File: src/rtl/bist_pkg.sv
// Shared types for the RAM BIST/repair block: FSM states and the March C- element table.
package bist_pkg;

    typedef enum logic [2:0] {
        S_IDLE,
        S_INIT,
        S_ELEM,
        S_CHECK,
        S_DONE
    } state_t;

    localparam int unsigned NUM_ELEM = 6;

    // Op i of an element: is_rd[i] selects read vs write, inv[i] selects ~B vs B.
    typedef struct packed {
        logic       down;
        logic [1:0] nops;
        logic [1:0] is_rd;
        logic [1:0] inv;
    } elem_t;

    function automatic elem_t elem_info(input logic [2:0] e);
        case (e)
            3'd0:    elem_info = '{1'b0, 2'd1, 2'b00, 2'b00};
            3'd1:    elem_info = '{1'b0, 2'd2, 2'b01, 2'b10};
            3'd2:    elem_info = '{1'b0, 2'd2, 2'b01, 2'b01};
            3'd3:    elem_info = '{1'b1, 2'd2, 2'b01, 2'b10};
            3'd4:    elem_info = '{1'b1, 2'd2, 2'b01, 2'b01};
            3'd5:    elem_info = '{1'b0, 2'd1, 2'b01, 2'b00};
            default: elem_info = '0;
        endcase
    endfunction

endpackage

File: src/rtl/repair_cam.sv
// Spare-word CAM: address tags with valid bits and per-entry data registers.
// One lookup port serves allocation and functional writes; a second serves reads.
module repair_cam #(
    parameter int unsigned SPARES = 2,
    parameter int unsigned ADDR_W = 10,
    parameter int unsigned DATA_W = 8
) (
    input  logic              clk,
    input  logic              rst,
    input  logic              clear,
    input  logic [ADDR_W-1:0] lk_addr,
    output logic              lk_hit,
    output logic              full,
    input  logic              alloc_en,
    input  logic              wr_en,
    input  logic [DATA_W-1:0] wr_data,
    input  logic [ADDR_W-1:0] rd_addr,
    output logic              rd_hit,
    output logic [DATA_W-1:0] rd_data
);
    localparam int unsigned IDX_W = (SPARES > 1) ? $clog2(SPARES) : 1;

    logic [SPARES-1:0] valid;
    logic [ADDR_W-1:0] tag  [SPARES];
    logic [DATA_W-1:0] data [SPARES];
    logic [IDX_W-1:0]  lk_idx;
    logic [IDX_W-1:0]  free_idx;
    logic              free_found;

    always_comb begin
        lk_hit     = 1'b0;
        rd_hit     = 1'b0;
        lk_idx     = '0;
        free_idx   = '0;
        free_found = 1'b0;
        rd_data    = '0;
        for (int unsigned i = 0; i < SPARES; i++) begin
            if (valid[i] && tag[i] == lk_addr) begin
                lk_hit = 1'b1;
                lk_idx = IDX_W'(i);
            end
            if (valid[i] && tag[i] == rd_addr) begin
                rd_hit  = 1'b1;
                rd_data = data[i];
            end
            if (!valid[i] && !free_found) begin
                free_found = 1'b1;
                free_idx   = IDX_W'(i);
            end
        end
    end

    assign full = &valid;

    always_ff @(posedge clk or negedge rst) begin
        if (!rst)
            valid <= '0;
        else if (clear)
            valid <= '0;
        else if (alloc_en && !full)
            valid[free_idx] <= 1'b1;
    end

    always_ff @(posedge clk) begin
        if (alloc_en && !full)
            tag[free_idx] <= lk_addr;
        if (wr_en && lk_hit)
            data[lk_idx] <= wr_data;
    end

endmodule

File: src/rtl/ram_bist_repair.sv
// March C- BIST with spare-word repair, sitting between user logic and a synchronous RAM.
// Define BIST_DIAG_EN to add first-miscompare capture outputs (diag_*).
module ram_bist_repair
    import bist_pkg::*;
#(
    parameter int unsigned ADDR_W    = 10,
    parameter int unsigned DATA_W    = 8,
    parameter int unsigned SPARES    = 2,
    parameter int unsigned FAILCNT_W = 8
) (
    input  logic                         clk,
    input  logic                         rst,
    input  logic                         start,
    output logic                         busy,
    output logic                         done,
    output logic                         pass,
    output logic                         repair_ok,
    output logic [FAILCNT_W-1:0]         fail_cnt,
    output logic [$clog2(SPARES+1)-1:0]  spares_used,
    input  logic [ADDR_W-1:0]            f_rd_addr,
    input  logic [ADDR_W-1:0]            f_wr_addr,
    input  logic [DATA_W-1:0]            f_wr_data,
    input  logic                         f_wr_en,
    output logic [DATA_W-1:0]            f_rd_data,
    output logic [ADDR_W-1:0]            ram_rd_addr,
    output logic [ADDR_W-1:0]            ram_wr_addr,
    output logic [DATA_W-1:0]            ram_wr_data,
    output logic                         ram_wr_en,
    input  logic [DATA_W-1:0]            ram_rd_data
`ifdef BIST_DIAG_EN
    ,
    output logic [ADDR_W-1:0]            diag_addr,
    output logic [DATA_W-1:0]            diag_exp,
    output logic [DATA_W-1:0]            diag_got,
    output logic [2:0]                   diag_elem
`endif
);
    localparam int unsigned SU_W = $clog2(SPARES + 1);

    state_t            state;
    logic [2:0]        elem;
    logic              op;
    logic [ADDR_W-1:0] addr;
    logic              overflow;

    elem_t             cur;
    elem_t             nxt_info;
    logic              op_rd;
    logic              last_op;
    logic              last_addr;
    logic              run_end;
    logic              miscmp;
    logic              start_ok;
    logic [DATA_W-1:0] pat;
    logic              nxt_op;
    logic [2:0]        nxt_elem;
    logic [ADDR_W-1:0] nxt_addr;

    logic              cam_hit;
    logic              cam_full;
    logic              cam_alloc;
    logic              cam_rd_hit;
    logic [DATA_W-1:0] cam_rd_data;
    logic              spare_hit_q;
    logic [DATA_W-1:0] spare_q;

    always_comb begin
        cur       = elem_info(elem);
        nxt_info  = elem_info(elem + 3'd1);
        op_rd     = cur.is_rd[op];
        pat       = cur.inv[op] ? '1 : '0;
        last_op   = ({1'b0, op} == cur.nops - 2'd1);
        last_addr = cur.down ? (addr == '0) : (addr == '1);
        run_end   = last_op && last_addr && (elem == 3'(NUM_ELEM - 1));
        nxt_op    = 1'b0;
        nxt_elem  = elem;
        nxt_addr  = addr;
        if (!last_op) begin
            nxt_op = 1'b1;
        end else if (last_addr) begin
            nxt_elem = elem + 3'd1;
            nxt_addr = nxt_info.down ? '1 : '0;
        end else begin
            nxt_addr = cur.down ? addr - ADDR_W'(1) : addr + ADDR_W'(1);
        end
    end

    assign miscmp    = (state == S_CHECK) && (ram_rd_data != pat);
    assign cam_alloc = miscmp && !cam_hit;
    assign start_ok  = start && (state == S_IDLE || state == S_DONE);

    repair_cam #(
        .SPARES (SPARES),
        .ADDR_W (ADDR_W),
        .DATA_W (DATA_W)
    ) u_cam (
        .clk      (clk),
        .rst      (rst),
        .clear    (start_ok),
        .lk_addr  (busy ? addr : f_wr_addr),
        .lk_hit   (cam_hit),
        .full     (cam_full),
        .alloc_en (cam_alloc),
        .wr_en    (f_wr_en && !busy),
        .wr_data  (f_wr_data),
        .rd_addr  (f_rd_addr),
        .rd_hit   (cam_rd_hit),
        .rd_data  (cam_rd_data)
    );

    always_ff @(posedge clk or negedge rst) begin
        if (!rst) begin
            state       <= S_IDLE;
            elem        <= '0;
            op          <= 1'b0;
            addr        <= '0;
            busy        <= 1'b0;
            done        <= 1'b0;
            pass        <= 1'b0;
            repair_ok   <= 1'b0;
            fail_cnt    <= '0;
            spares_used <= '0;
            overflow    <= 1'b0;
        end else begin
            case (state)
                S_IDLE, S_DONE: begin
                    if (start) begin
                        state       <= S_INIT;
                        done        <= 1'b0;
                        pass        <= 1'b0;
                        repair_ok   <= 1'b0;
                        fail_cnt    <= '0;
                        spares_used <= '0;
                        overflow    <= 1'b0;
                    end
                end
                S_INIT: begin
                    state <= S_ELEM;
                    elem  <= '0;
                    op    <= 1'b0;
                    addr  <= '0;
                    busy  <= 1'b1;
                end
                S_ELEM, S_CHECK: begin
                    if (miscmp) begin
                        if (fail_cnt != '1)
                            fail_cnt <= fail_cnt + FAILCNT_W'(1);
                        if (cam_alloc) begin
                            if (cam_full)
                                overflow <= 1'b1;
                            else
                                spares_used <= spares_used + SU_W'(1);
                        end
                    end
                    if (state == S_ELEM && op_rd) begin
                        state <= S_CHECK;
                    end else if (run_end) begin
                        // Fold in the final compare, which lands on this same edge.
                        state     <= S_DONE;
                        busy      <= 1'b0;
                        done      <= 1'b1;
                        pass      <= (fail_cnt == '0) && !miscmp;
                        repair_ok <= !(overflow || (cam_alloc && cam_full));
                    end else begin
                        state <= S_ELEM;
                        op    <= nxt_op;
                        elem  <= nxt_elem;
                        addr  <= nxt_addr;
                    end
                end
                default: state <= S_IDLE;
            endcase
        end
    end

`ifdef BIST_DIAG_EN
    always_ff @(posedge clk or negedge rst) begin
        if (!rst || state == S_INIT) begin
            diag_addr <= '0;
            diag_exp  <= '0;
            diag_got  <= '0;
            diag_elem <= '0;
        end else if (miscmp && fail_cnt == '0) begin
            diag_addr <= addr;
            diag_exp  <= pat;
            diag_got  <= ram_rd_data;
            diag_elem <= elem;
        end
    end
`endif

    // Spare data is sampled at read issue, so a same-cycle write returns the old word.
    always_ff @(posedge clk or negedge rst) begin
        if (!rst) begin
            spare_hit_q <= 1'b0;
            spare_q     <= '0;
        end else begin
            spare_hit_q <= cam_rd_hit;
            spare_q     <= cam_rd_data;
        end
    end

    always_comb begin
        if (busy) begin
            ram_rd_addr = addr;
            ram_wr_addr = addr;
            ram_wr_data = pat;
            ram_wr_en   = (state == S_ELEM) && !op_rd;
            f_rd_data   = '0;
        end else begin
            ram_rd_addr = f_rd_addr;
            ram_wr_addr = f_wr_addr;
            ram_wr_data = f_wr_data;
            ram_wr_en   = f_wr_en;
            f_rd_data   = spare_hit_q ? spare_q : ram_rd_data;
        end
    end

endmodule

File: config.mk
export PLATFORM = ihp-sg13g2
export DESIGN_NAME = ram_bist_repair
export DESIGN_NICKNAME = d
export VERILOG_FILES = /design/src/rtl/bist_pkg.sv /design/src/rtl/repair_cam.sv /design/src/rtl/ram_bist_repair.sv
export SDC_FILE = /design/constraint.sdc
export NUM_CORES = 1
export LEC_CHECK = 0
export ABC_AREA = 1
export BUFFER_PORTS_ARGS = -buffer_cell sg13g2_buf_2
export CORE_UTILIZATION = 30
export CTS_BUF_LIST = sg13g2_buf_2
export DETAILED_ROUTE_END_ITERATION = 6
export SYNTH_ARGS = -nofsm -noshare
export SYNTH_HDL_FRONTEND = slang
export SYNTH_HIERARCHICAL = 1
export SYNTH_SLANG_ARGS = --single-unit
File: constraint.sdc
create_clock -name clk -period 2.3 [get_ports clk]
set_input_delay 0.46 -clock clk [delete_from_list [all_inputs] [get_ports clk]]
set_output_delay 0.46 -clock clk [all_outputs]
set_load 0.01 [all_outputs]
# [Word-level counts from Yosys, hierarchy flattened]
# Memory sizes are Yosys's and may differ from the RTL's.
# Cells that the tools add are included.
[word_totals] latchBits=0 output_inout_bits=51 elab_cells=181 n_memories=2 input_bits=40 ff_bits=43 mem_bits_rw=36 rom_bits=0
[op_classes] mux=76 shifts=0 n_reduce_logical=46 n_mul=0 n_div=0 eq_ne=33 order_cmp=3 addsub=6 bitwise=1
[mem_list] memory="u_cam.tag" depth=2 word_bits=10 read_ports=2 rd_ports_with_merged_regs=0 wr=1 line="repair_cam.sv:24" text="logic [ADDR_W-1:0] tag [SPARES];"
[mem_list] memory="u_cam.data" depth=2 word_bits=8 read_ports=2 rd_ports_with_merged_regs=0 wr=1 line="repair_cam.sv:25" text="logic [DATA_W-1:0] data [SPARES];"
[op_table] cell="case mux 7 bit (6 select lines)" n=2
[op_table] cell="2-to-1 mux 10 bit" n=8
[op_table] cell="2-to-1 mux 8 bit" n=9
[op_table] cell="== test 10 bit" n=4
[op_table] cell="2-to-1 mux 1 bit" n=32
[op_table] cell="inequality test 2 bit, second input constant" n=11
[op_table] cell="2-to-1 mux 3 bit" n=7
[op_table] cell="case mux 10 bit (2 select lines)" n=1
[op_table] cell="== test 3 x 2 -> 1 bit, second input constant" n=6
[op_table] cell="logical AND 1 bit" n=18
[op_table] cell="case mux 8 bit (2 select lines)" n=1
[op_table] cell="== test 3 bit, second input constant" n=5
[op_table] cell="AND reduction 5 bit" n=3
[op_table] cell="2-to-1 mux 2 bit" n=6
[op_table] cell="case mux 1 bit (2 select lines)" n=6
[op_table] cell="AND reduction 4 bit" n=3
[op_table] cell="adder 10 x 1 -> 10 bit, second input constant" n=1
[op_table] cell="== test 10 bit, second input constant" n=1
[op_table] cell="zero test 10 bit" n=1
[op_table] cell="subtractor 10 x 1 -> 10 bit, second input constant" n=1
[op_table] cell="== test 3 x 1 -> 1 bit, second input constant" n=3
[op_table] cell="zero test 3 bit" n=3
[op_table] cell="case mux 3 bit (3 select lines)" n=1
[op_table] cell="adder 8 x 1 -> 8 bit, second input constant" n=1
[op_table] cell="other kinds (19)" n=31

# [Longest topological paths before layout]
# Gate-level depths: netlist of run 1.
[logic_depth] word_depth=14 mapped_depth=16

# [Hierarchy]
# The synthesis of run 1 kept the hierarchy.
[by_module_without_submodules] module="ram_bist_repair" n_inst=1 area_per_inst_um2=4904.2 cells_each=394 seq_area_each_um2=2008.5
[by_module_without_submodules] module="repair_cam" n_inst=1 area_per_inst_um2=4472.1 cells_each=346 seq_area_each_um2=1861.6

# [Least setup slack after synthesis of run 1]
# OpenSTA, ideal clock, no wires.
[synth_path] path_type="in2reg" from="in f_wr_addr[0]" to="mem u_cam.tag[1][0]" slack_ps=541 setup_time_ps=130 path_stages=12 t_required_ps=2170 arrival_time_ps=1629 cell_sequence="inv_1 > o21ai_1 > inv_1 > nor2_1 > or2_1 > nor4_1 > nand3_1 > nand2_1 > nor2_1 > nand3_1 > buf_1 > o21ai_1"
[synth_between] elab_chain_len=10 word_cells_on_any_way=12
[synth_lines] element="start: declaration" line="ram_bist_repair.sv:21" text="input logic [ADDR_W-1:0] f_wr_addr,"
[synth_lines] element="2-to-1 mux 10 bit *"
[synth_lines] element="named net ram_wr_addr[0]" line="ram_bist_repair.sv:26" text="output logic [ADDR_W-1:0] ram_wr_addr,"
[synth_lines] element="== test 10 bit" line="repair_cam.sv:38" text="if (valid[i] && tag[i] == lk_addr) begin"
[synth_lines] element="logical AND 1 bit" line="repair_cam.sv:38"
[synth_lines] element="2-to-1 mux 1 bit" line="repair_cam.sv:38"
[synth_lines] element="2-to-1 mux 1 bit *" line="repair_cam.sv:38"
[synth_lines] element="named net cam_hit" line="ram_bist_repair.sv:59" text="logic cam_hit;"
[synth_lines] element="zero test 1 bit *" line="ram_bist_repair.sv:89" text="assign cam_alloc = miscmp && !cam_hit;"
[synth_lines] element="logical AND 1 bit *" line="ram_bist_repair.sv:89"
[synth_lines] element="named net cam_alloc" line="ram_bist_repair.sv:61" text="logic cam_alloc;"
[synth_lines] element="logical AND 1 bit *" line="repair_cam.sv:65" text="if (alloc_en && !full)"
[synth_lines] element="2-to-1 mux 1 bit *" line="repair_cam.sv:65"
[synth_lines] element="2-to-1 mux 1 bit (implied by the code) *" line="repair_cam.sv:66" text="tag[free_idx] <= lk_addr;"
[synth_lines] element="end: declaration" line="repair_cam.sv:24"
# Mark *: on every way through the listed nets, which the timed path passes. The rest lies on a longest branch.

# [Final worst setup path of run 1]
[layout_path] from="reg busy" to="mem u_cam.tag[1][0]"
[layout_between] elab_chain_len=10 word_cells_on_any_way=12
[layout_lines] element="start: declaration" line="ram_bist_repair.sv:14" text="output logic busy,"
[layout_lines] element="start signal: assignment" line="ram_bist_repair.sv:117" text="busy <= 1'b0;"
[layout_lines] element="start signal: assignment" line="ram_bist_repair.sv:142" text="busy <= 1'b1;"
[layout_lines] element="start signal: assignment" line="ram_bist_repair.sv:160" text="busy <= 1'b0;"
[layout_lines] element="2-to-1 mux 10 bit *" line="ram_bist_repair.sv:100" text=".lk_addr (busy ? addr : f_wr_addr),"
[layout_lines] element="== test 10 bit" line="repair_cam.sv:38"
[layout_lines] element="logical AND 1 bit" line="repair_cam.sv:38"
[layout_lines] element="2-to-1 mux 1 bit" line="repair_cam.sv:38"
[layout_lines] element="2-to-1 mux 1 bit *" line="repair_cam.sv:38"
[layout_lines] element="named net cam_hit" line="ram_bist_repair.sv:59"
[layout_lines] element="zero test 1 bit *" line="ram_bist_repair.sv:89"
[layout_lines] element="logical AND 1 bit *" line="ram_bist_repair.sv:89"
[layout_lines] element="named net cam_alloc" line="ram_bist_repair.sv:61"
[layout_lines] element="logical AND 1 bit *" line="repair_cam.sv:65"
[layout_lines] element="2-to-1 mux 1 bit *" line="repair_cam.sv:65"
[layout_lines] element="2-to-1 mux 1 bit (implied by the code) *" line="repair_cam.sv:66"
# Marked as above.

==> qor.yml, run 1 <==
outcome: "finished with violations"
violations: "max-fanout violations"
critPathBufInv: 4
wirelength_mm: 21.8
utilization_pct: 35.5
cap_violations: 0
clock_sinks: 79
fin_cells: 920
grt_usage_pct: 6.45
drive_gt1_share_pct: 17.7
post_synth_num_cell_types: 30
timing.rr.start: "busy"
worstSetupStartpointType: "flop"
die_y_um: 212
setup_tns_ns: 0
grt_first_pass_wirelength_mm: 33.1
mappedNetlistArea_um2: 9380
crit_end: "u_cam/tag[1][0]"
clock-root-buffer: "buf_2"
cts_tree: "built"
core_area_um2: 30600
synth.top_cell.area_share_pct: 41.3
cts_htree_levels: 4
clkTransAtPathRegs_ns: 0.07
port_buffers: 90
crit_chain: "buf_1 > nand2_1 > o21ai_1 > inv_1 > nand2_1 > nand4_1 > nor4_1 > nand3_1 > nand2_1 > nor2_1 > nand3_1 > buf_1 > buf_2 > nand2_1 > o21ai_1"
final_net_count: 961
critical_path_class: "flop to flop"
gpl.final_weighted_congestion: 0.486
die_w_um: 212
slowest_delay_ns: 0.27
synth-simple-area-share_pct: 30.3
worstMarginPinSlew_ns: 0.454
cp_max_fo: 8
finalClockSkew_ns: 0.0140
worst-r2r-cell-count: 15
fmax_mhz: 490
critPathSlowestCell: "dfrbpq_1"
dr.first_iter.drc_count: 300
hpwl_mm: 17.8
rsz0062_at_grt: "no"
taps: 0
ir_drop_v: 0.0128
wl_per_cell_um: 23.7
ios: 91
antenna_cells: 0
area_growth_pct: 16.1
grt_max_degree: 17
synth_area_leaders: "dfrbpq_1, o21ai_1, nand2_1"
cellLeakagePower_nw: 1260
clockBufferDepth: 2
worstHoldPathType: "flop to flop"
critPathCaptureType: "flop"
synth_comb_area_leader: "simple AND/OR/NAND/NOR gates"
drtAntennaViolNets: 0
hold_viol: 0
drv_fanout: 1
r2r_end: "u_cam/tag[1][0]"
fin_crit_ns: 2.04
yosysSeqAreaShare_pct: 41.3
insertion_delay_ns: 0.34
report.final.slew_viol_count: 0
fp-row-count: 46
yosys.area.top_type: "dfrbpq_1"
die_area_um2: 44900
grt-ovfl-total: 0
post-route-period-util_pct: 88.8
synthMuxAreaShare_pct: 0
synth_compound_area_share_pct: 15.4
cts_buffers: 17
drc_errors: 0
critPathTopFamily: "simple AND/OR/NAND/NOR gates"
p_total_mw: 5.96
vias_per_cell: 5.63
drt_pass1_iterations: 4
crit_start: "busy"
pwr_density_cell_nw_per_um2: 547
relSlewSlack_pct: 81.9
path_depth: 15
grt_pass1_vias: 5041
vias: 5181
r2r_slack_ns: 0.26
crit_top_cell: "nand2_1"
synth_xor_xnor_area_share_pct: 3.41
placed_cells: 899
synthCells: 740
worstPathRequired_ns: 2.51
synth-seq-cells: 79
yosysWarnings: 4
start_util_pct: 30.6
worstPathArrival_ns: 2.26
antenna_found_initial: 0
setup_viol: 0
holdBufCountCts: 0
syn_area_per_cell_um2: 12.7
[cells by family after synthesis]
logic type	after synthesis
buffers and inverters	147
other	1
xor gates and xnor gates	22
AOI/OAI and AO/OA	156
DFF	79
and+or+nand+nor	335
[area by class of cell]
type                    instances  area, um^2
fillers                      2084       19700
multi-input cells             513        4610
flip-flops and latches         79        3870
repair buffers                144        1220
inverters                     130         760
tie cells                      36         261
clock buffers                  17         154
clock inverters                 1        5.44
[metrics by stage]
step	cell area, um^2	hold WS, ns	setup slack (ns)
6_report	10900	0.301	0.259
4_1_cts	10900	0.285	0.177
5_1_grt	10900	0.255	0.0359
3_3_place_gp	10700	0.281	0.226
3_5_place_dp	10700	0.282	0.179
2_1_floorplan	9630	0.268	0.541
[how the worst min path moves through the flow]
stage,from,to,slack [ns],depth (start not counted)
2_1_floorplan,u_cam/data[1][6],u_cam/data[1][6],0.27,2
3_3_place_gp,u_cam/data[1][7],u_cam/data[1][7],0.28,2
3_5_place_dp,u_cam/data[1][4],u_cam/data[1][4],0.28,2
4_1_cts,f_wr_data[4],u_cam/data[1][4],0.29,3
5_1_grt,f_wr_data[4],u_cam/data[1][4],0.25,3
6_report,u_cam/data[1][2],u_cam/data[1][2],0.30,2
[power by group]
part / switching, mW / internal, mW
Combinational: 1.63 / 1.10
Clock: 0.290 / 0.145
Sequential: 0.305 / 2.49
Total: 2.23 / 3.73
[sequential cells by signal, indices dropped and copies added, names as in the netlist]
signal / cells
overflow: 1
spare_q: 8
done: 1
state: 3
op: 1
busy: 1
elem: 3
spare_hit_q: 1
u_cam/tag: 20
spares_used: 2
u_cam/data: 16
u_cam/valid: 2
fail_cnt: 8
repair_ok: 1
pass: 1
addr: 10
[worst min-delay path, stage by stage, from the launching register on]
cell and delay [ns]:
dfrbpq_1 0.20, nand2_1 0.04, o21ai_1 0.04
[per-layer routing]
metal   GRT usage, %  vias to the layer above  wire length [um]
Metal5             0                        -                10
Metal4             0                        2               945
Metal3          9.56                      146              8940
Metal2          17.1                     2274             11900
Metal1             -                     2759                 -
[synth_stat cells]
cell	number
nand2_1	128
inv_1	113
o21ai_1	108
dfrbpq_1	79
nor2_1	52
nand3_1	36
a21oi_1	33
nand2_2	23
nor3_1	22
nor2b_1	20
nand2b_1	16
buf_1	15
xnor2_1	13
a22oi_1	12
inv_2	11
nand4_1	10
xor2_1	9
nor4_1	8
nor2_2	7
inv_4	6
nand3b_1	5
a21o_1	3
and2_1	3
nor3_2	2
buf_2	1
buf_4	1
nand2b_2	1
or2_1	1
or2_2	1
tiehi	1
[layout by cell type (no fill, tap or decap)]
master and instances:
a21oi_1 33, nor4_1 8, nand3b_1 5, and2_1 3, a22oi_1 12, buf_1 50, buf_4 1, o21ai_1 108
xnor2_1 13, tiehi 36, nand2b_1 16, nand2_1 127, nor2b_1 20, nor2_2 7, buf_2 110, inv_4 6
nor3_1 22, inv_2 11, nor3_2 2, dfrbpq_1 79, nand3_1 36, nand2_2 24, xor2_1 9, nor2_1 52
or2_1 1, inv_1 114, nand4_1 10, or2_2 1, a21o_1 3, nand2b_2 1
[what timing repair did]
action                                  CTS  global route
endpoints found under the setup margin    0             6
setup buffers                             0             3
endpoints found under the hold margin     0             0
resized for setup                         0             1
Note: power is estimated with default switching activity, not from simulation.
==> inputs of run 2 (changes only) <==
- RECOVER_POWER: not set -> 100
==> qor.yml, run 2 (same netlist as run 1, synthesis figures left out) <==
grt_first_pass_wirelength_mm: 33.1
fin_crit_ns: 2.05
slowest_delay_ns: 0.27
layout_common_cells: "nand2_1, inv_1, o21ai_1"
outcome: "finished with violations"
clock_sinks: 79
port_buffers: 90
drt_pass1_iterations: 4
wl_per_cell_um: 23.7
grt-ovfl-total: 0
critPathSlowestCell: "dfrbpq_1"
timing.rr.start: "busy"
top_register: "u_cam/tag"
critical_path_class: "flop to flop"
drtAntennaViolNets: 0
drc_errors: 0
vias: 5182
crit_top_cell: "nand2_1"
crit_chain: "buf_1 > nand2_1 > o21ai_1 > inv_1 > nand2_1 > nand4_1 > nor4_1 > nand3_1 > nand2_1 > nor2_1 > nand3_1 > buf_1 > buf_2 > nand2_1 > o21ai_1"
critPathCaptureType: "flop"
fmax_mhz: 487
clockBufferDepth: 2
die_area_um2: 44900
rsz0062_at_grt: "no"
crit_start: "busy"
violations: "max-fanout violations"
hpwl_mm: 17.8
antenna_found_initial: 0
seqCellArea_um2: 3870
worstSetupStartpointType: "flop"
grt_usage_pct: 6.45
cap_violations: 0
setup_tns_ns: 0
r2r_slack_ns: 0.25
area_growth_pct: 14.8
multi_input_area_um2: 4580
r2r_end: "u_cam/tag[1][0]"
final_net_count: 961
worst-r2r-cell-count: 15
holdBufCountCts: 0
vias_per_cell: 5.63
worstHoldPathType: "flop to flop"
cts_tree: "built"
top_regs: "u_cam/tag x20, u_cam/data x16, addr x10"
largest_reg_flops: 20
worstPathRequired_ns: 2.51
path_depth: 15
core_area_um2: 30600
dr.first_iter.drc_count: 292
grt_max_degree: 17
grt_pass1_vias: 5041
gpl.final_weighted_congestion: 0.486
fillers: 2104
worstPathArrival_ns: 2.27
cts_htree_levels: 4
critPathTopFamily: "simple AND/OR/NAND/NOR gates"
wirelength_mm: 21.8
setup_viol: 0
clkTransAtPathRegs_ns: 0.07
worstMarginPinSlew_ns: 0.452
clock-root-buffer: "buf_2"
ios: 91
taps: 0
critPathBufInv: 4
pwr_density_cell_nw_per_um2: 543
cellLeakagePower_nw: 1270
drive_gt1_share_pct: 11.3
antenna_cells: 0
p_total_mw: 5.85
layout_commonest_cell: "nand2_1"
report.final.slew_viol_count: 0
fp-row-count: 46
insertion_delay_ns: 0.34
hold_viol: 0
cp_max_fo: 8
crit_end: "u_cam/tag[1][0]"
finalClockSkew_ns: 0.0138
relSlewSlack_pct: 82.0
post-route-period-util_pct: 89.2
cts_buffers: 17
die_w_um: 212
drv_fanout: 1
die_y_um: 212
ir_drop_v: 0.0116
start_util_pct: 30.6
[run 2: changes by cell type in the layout (fill, tap and decap cells not counted), moves of 2 or more]
cell     before  now
nand2_1     127  129
nor2_2        7    4
nand2_2      24   22
buf_2       110   58
nor2_1       52   55
buf_1        50  102
[run 2: stage by stage]
| stage | utilization (%) | cells | worst slack, ns | hold WS [ns] | area (um^2) |
|---|---|---|---|---|---|
| after floorplan | - | 775 | 0.541 | 0.268 | 9630 |
| after global placement | 34.9 | 899 | 0.226 | 0.281 | 10700 |
| after detailed placement | 34.9 | 899 | 0.179 | 0.282 | 10700 |
| after CTS | 35.4 | 917 | 0.177 | 0.285 | 10900 |
| after global routing | 35.1 | 920 | 0.0211 | 0.255 | 10800 |
| final | 35.1 | 920 | 0.248 | 0.300 | 10800 |
[run 2: repair_timing]
action,CTS,global route
gates resized for setup,0,1
setup buffers,0,3
setup endpoints to repair,0,6
endpoints found under the hold margin,0,0
[run 2: how the worst min path moves through the flow]
stage	end	cells after the start	start	slack [ns]
floorplan	u_cam/data[1][6]	2	u_cam/data[1][6]	0.27
CTS	u_cam/data[1][4]	3	f_wr_data[4]	0.29
detailed placement	u_cam/data[1][4]	2	u_cam/data[1][4]	0.28
finish	u_cam/data[1][2]	2	u_cam/data[1][2]	0.30
global route	u_cam/data[1][4]	3	f_wr_data[4]	0.25
global placement	u_cam/data[1][7]	2	u_cam/data[1][7]	0.28
[run 2: power breakdown]
| group | internal (mW) | switching [mW] | total [mW] |
|---|---|---|---|
| clock | 0.145 | 0.290 | 0.436 |
| combinational | 1.01 | 1.62 | 2.62 |
| sequential | 2.49 | 0.302 | 2.79 |
[run 2: layer usage]
metal	share of wire, %	up-vias	routed length, um	GRT usage (%)
Metal1	-	2761	-	-
Metal2	55	2286	11900	17.1
Metal3	41	133	8920	9.56
Metal4	4.4	2	951	0
Metal5	0.096	-	21	0
[run 2: final cells by class]
cell class                      instances  share of cell area [%]
Timing Repair Buffer                  144                    10.5
Inverter                              130                    7.05
Clock inverter                          1                  0.0506
Clock buffer                           17                    1.43
Sequential cell                        79                    36.0
Tie cell                               36                    2.43
Multi-Input combinational cell        513                    42.6
[run 2: tightest hold or removal path, stage by stage, from the launching register on]
cell      delay, ns
dfrbpq_1       0.19
nand2_1        0.04
o21ai_1        0.04
==> inputs of run 3 (changes only) <==
- clock period: 2.3 -> 2.34 ns (I/O delays scaled with it)
==> qor.yml, run 3 (same netlist as run 1, synthesis figures left out) <==
layout_common_cells: "nand2_1, inv_1, o21ai_1"
antenna_found_initial: 0
top_layer_used: "Metal4"
top_register: "u_cam/tag"
outcome: "finished with violations"
crit_top_cell: "o21ai_1"
hpwl_mm: 17.9
grt-ovfl-total: 0
port_buffers: 90
wl_metal4_mm: 1.06
start_util_pct: 30.6
r2r_slack_ns: 0.29
switchingPower_mw: 2.15
violations: "max-fanout violations"
clock-root-buffer: "buf_2"
top_regs: "u_cam/tag x20, u_cam/data x16, addr x10"
critPathSlowestCell: "nand2_1"
core_area_um2: 30600
cts_setup_buffers: 0
hold_viol: 0
r2r_end: "u_cam/tag[1][2]"
clockBufferDepth: 2
cp_max_fo: 8
final_cell_area_um2: 10700
rsz0062_at_grt: "no"
combPwrFrac_pct: 44.7
fmax_mhz: 480
critPathCaptureType: "primary output"
holdCritStartpoint: "u_cam/data[1][2]"
relSlewSlack_pct: 83.1
ios: 91
whs_path_depth: 2
grt_pass1_vias: 5218
fp-row-count: 46
die_area_um2: 44900
worstSetupStartpointType: "flop"
cts_buffers: 17
worstMarginPinSlew_ns: 0.425
wl_per_cell_um: 23.5
cts_htree_levels: 4
cap_violations: 0
dpl_cell_area_um2: 10700
critPathTopFamily: "simple AND/OR/NAND/NOR gates"
drc_errors: 0
holdBufCountCts: 0
drive_gt1_share_pct: 11.2
drt_pass1_iterations: 5
critical_path_class: "flop to primary output"
holdPathEnd: "u_cam/data[1][2]"
finalClockSkew_ns: 0.0124
setup_tns_ns: 0
crit_chain: "inv_1 > nor2_1 > o21ai_1 > a22oi_1 > nand2_1 > o21ai_1 > buf_1"
path_depth: 7
timing.rr.start: "busy"
cellLeakagePower_nw: 1260
clock_sinks: 79
worst-r2r-cell-count: 15
setup_viol: 0
taps: 0
critPathBufInv: 2
drtAntennaViolNets: 0
report.final.slew_viol_count: 0
vias_per_cell: 5.70
final_net_count: 959
gpl.final_weighted_congestion: 0.505
area_growth_pct: 14.6
largest_reg_flops: 20
wl_metal3_mm: 8.93
die_w_um: 212
wl_metal2_mm: 11.5
drv_fanout: 1
worstPathArrival_ns: 1.61
grt_usage_pct: 6.54
seqPwrFrac_pct: 47.9
antenna_cells: 0
fin_crit_ns: 2.08
grt_first_pass_wirelength_mm: 33.8
pwr_density_cell_nw_per_um2: 534
dr.first_iter.drc_count: 359
die_y_um: 212
worstPathRequired_ns: 1.87
vias: 5233
clkTransAtPathRegs_ns: 0.06
layout_commonest_cell: "nand2_1"
wirelength_mm: 21.5
grt_max_degree: 17
post-route-period-util_pct: 89.0
ir_drop_v: 0.00482
slowest_delay_ns: 0.35
clkPwrFrac_pct: 7.4
cts_tree: "built"
p_int_mw: 3.58
worstHoldPathType: "flop to flop"
cts_resized: 0
insertion_delay_ns: 0.33
p_sw_share_pct: 37.6
run 3: worst max path at each step:
stage	start	endpoint	slack [ns]
CTS	busy	u_cam/tag[0][4]	0.18
detailed placement	f_wr_addr[8]	u_cam/tag[1][2]	0.16
global route	elem[2]	ram_wr_data[3]	0.02
floorplan	f_wr_addr[0]	u_cam/tag[1][0]	0.57
global placement	f_wr_addr[8]	u_cam/tag[0][5]	0.18
finish	elem[2]	ram_wr_data[2]	0.26
run 3: through the flow:
| stage | util, % | instances | worst slack [ns] | power [mW] | hold slack, ns |
|---|---|---|---|---|---|
| after floorplan | - | 775 | 0.573 | 4.46 | 0.268 |
| after detailed placement | 35.0 | 898 | 0.160 | 5.45 | 0.285 |
| final | 35.1 | 918 | 0.257 | 5.73 | 0.296 |
| after global placement | 35.0 | 898 | 0.181 | 5.43 | 0.281 |
| after global routing | 35.1 | 918 | 0.0218 | 6.20 | 0.262 |
| after CTS | 35.5 | 916 | 0.183 | 5.88 | 0.300 |
run 3: power groups by stage:
stage	combinational, mW	clock [mW]	sequential, mW
CTS	2.69	0.442	2.75
finish	2.56	0.422	2.75
global route	2.91	0.492	2.80
floorplan	1.77	0	2.70
detailed placement	2.67	0	2.79
global placement	2.65	0	2.78
run 3: routing by layer:
layer | track usage, % | up-vias
Metal5 | 0 | -
Metal4 | 0.375 | 0
Metal3 | 9.86 | 136
Metal2 | 16.7 | 2327
Metal1 | - | 2770
run 3: area by class of cell:
cell class | count | area (um^2)
Tie cell | 36 | 261
Sequential cell | 79 | 3870
Inverter | 130 | 758
Timing Repair Buffer | 142 | 1130
Fill cell | 2122 | 19900
Multi-Input combinational cell | 513 | 4570
Clock inverter | 1 | 5.44
Clock buffer | 17 | 154
run 3: worst register-to-register path: cells and delay by family, from the launching register on:
family / cells / stage delay, ns
AOI/OAI and AO/OA: 2 / 0.35
buffers and inverters: 5 / 0.61
DFF: 1 / 0.26
and+or+nand+nor: 8 / 0.72
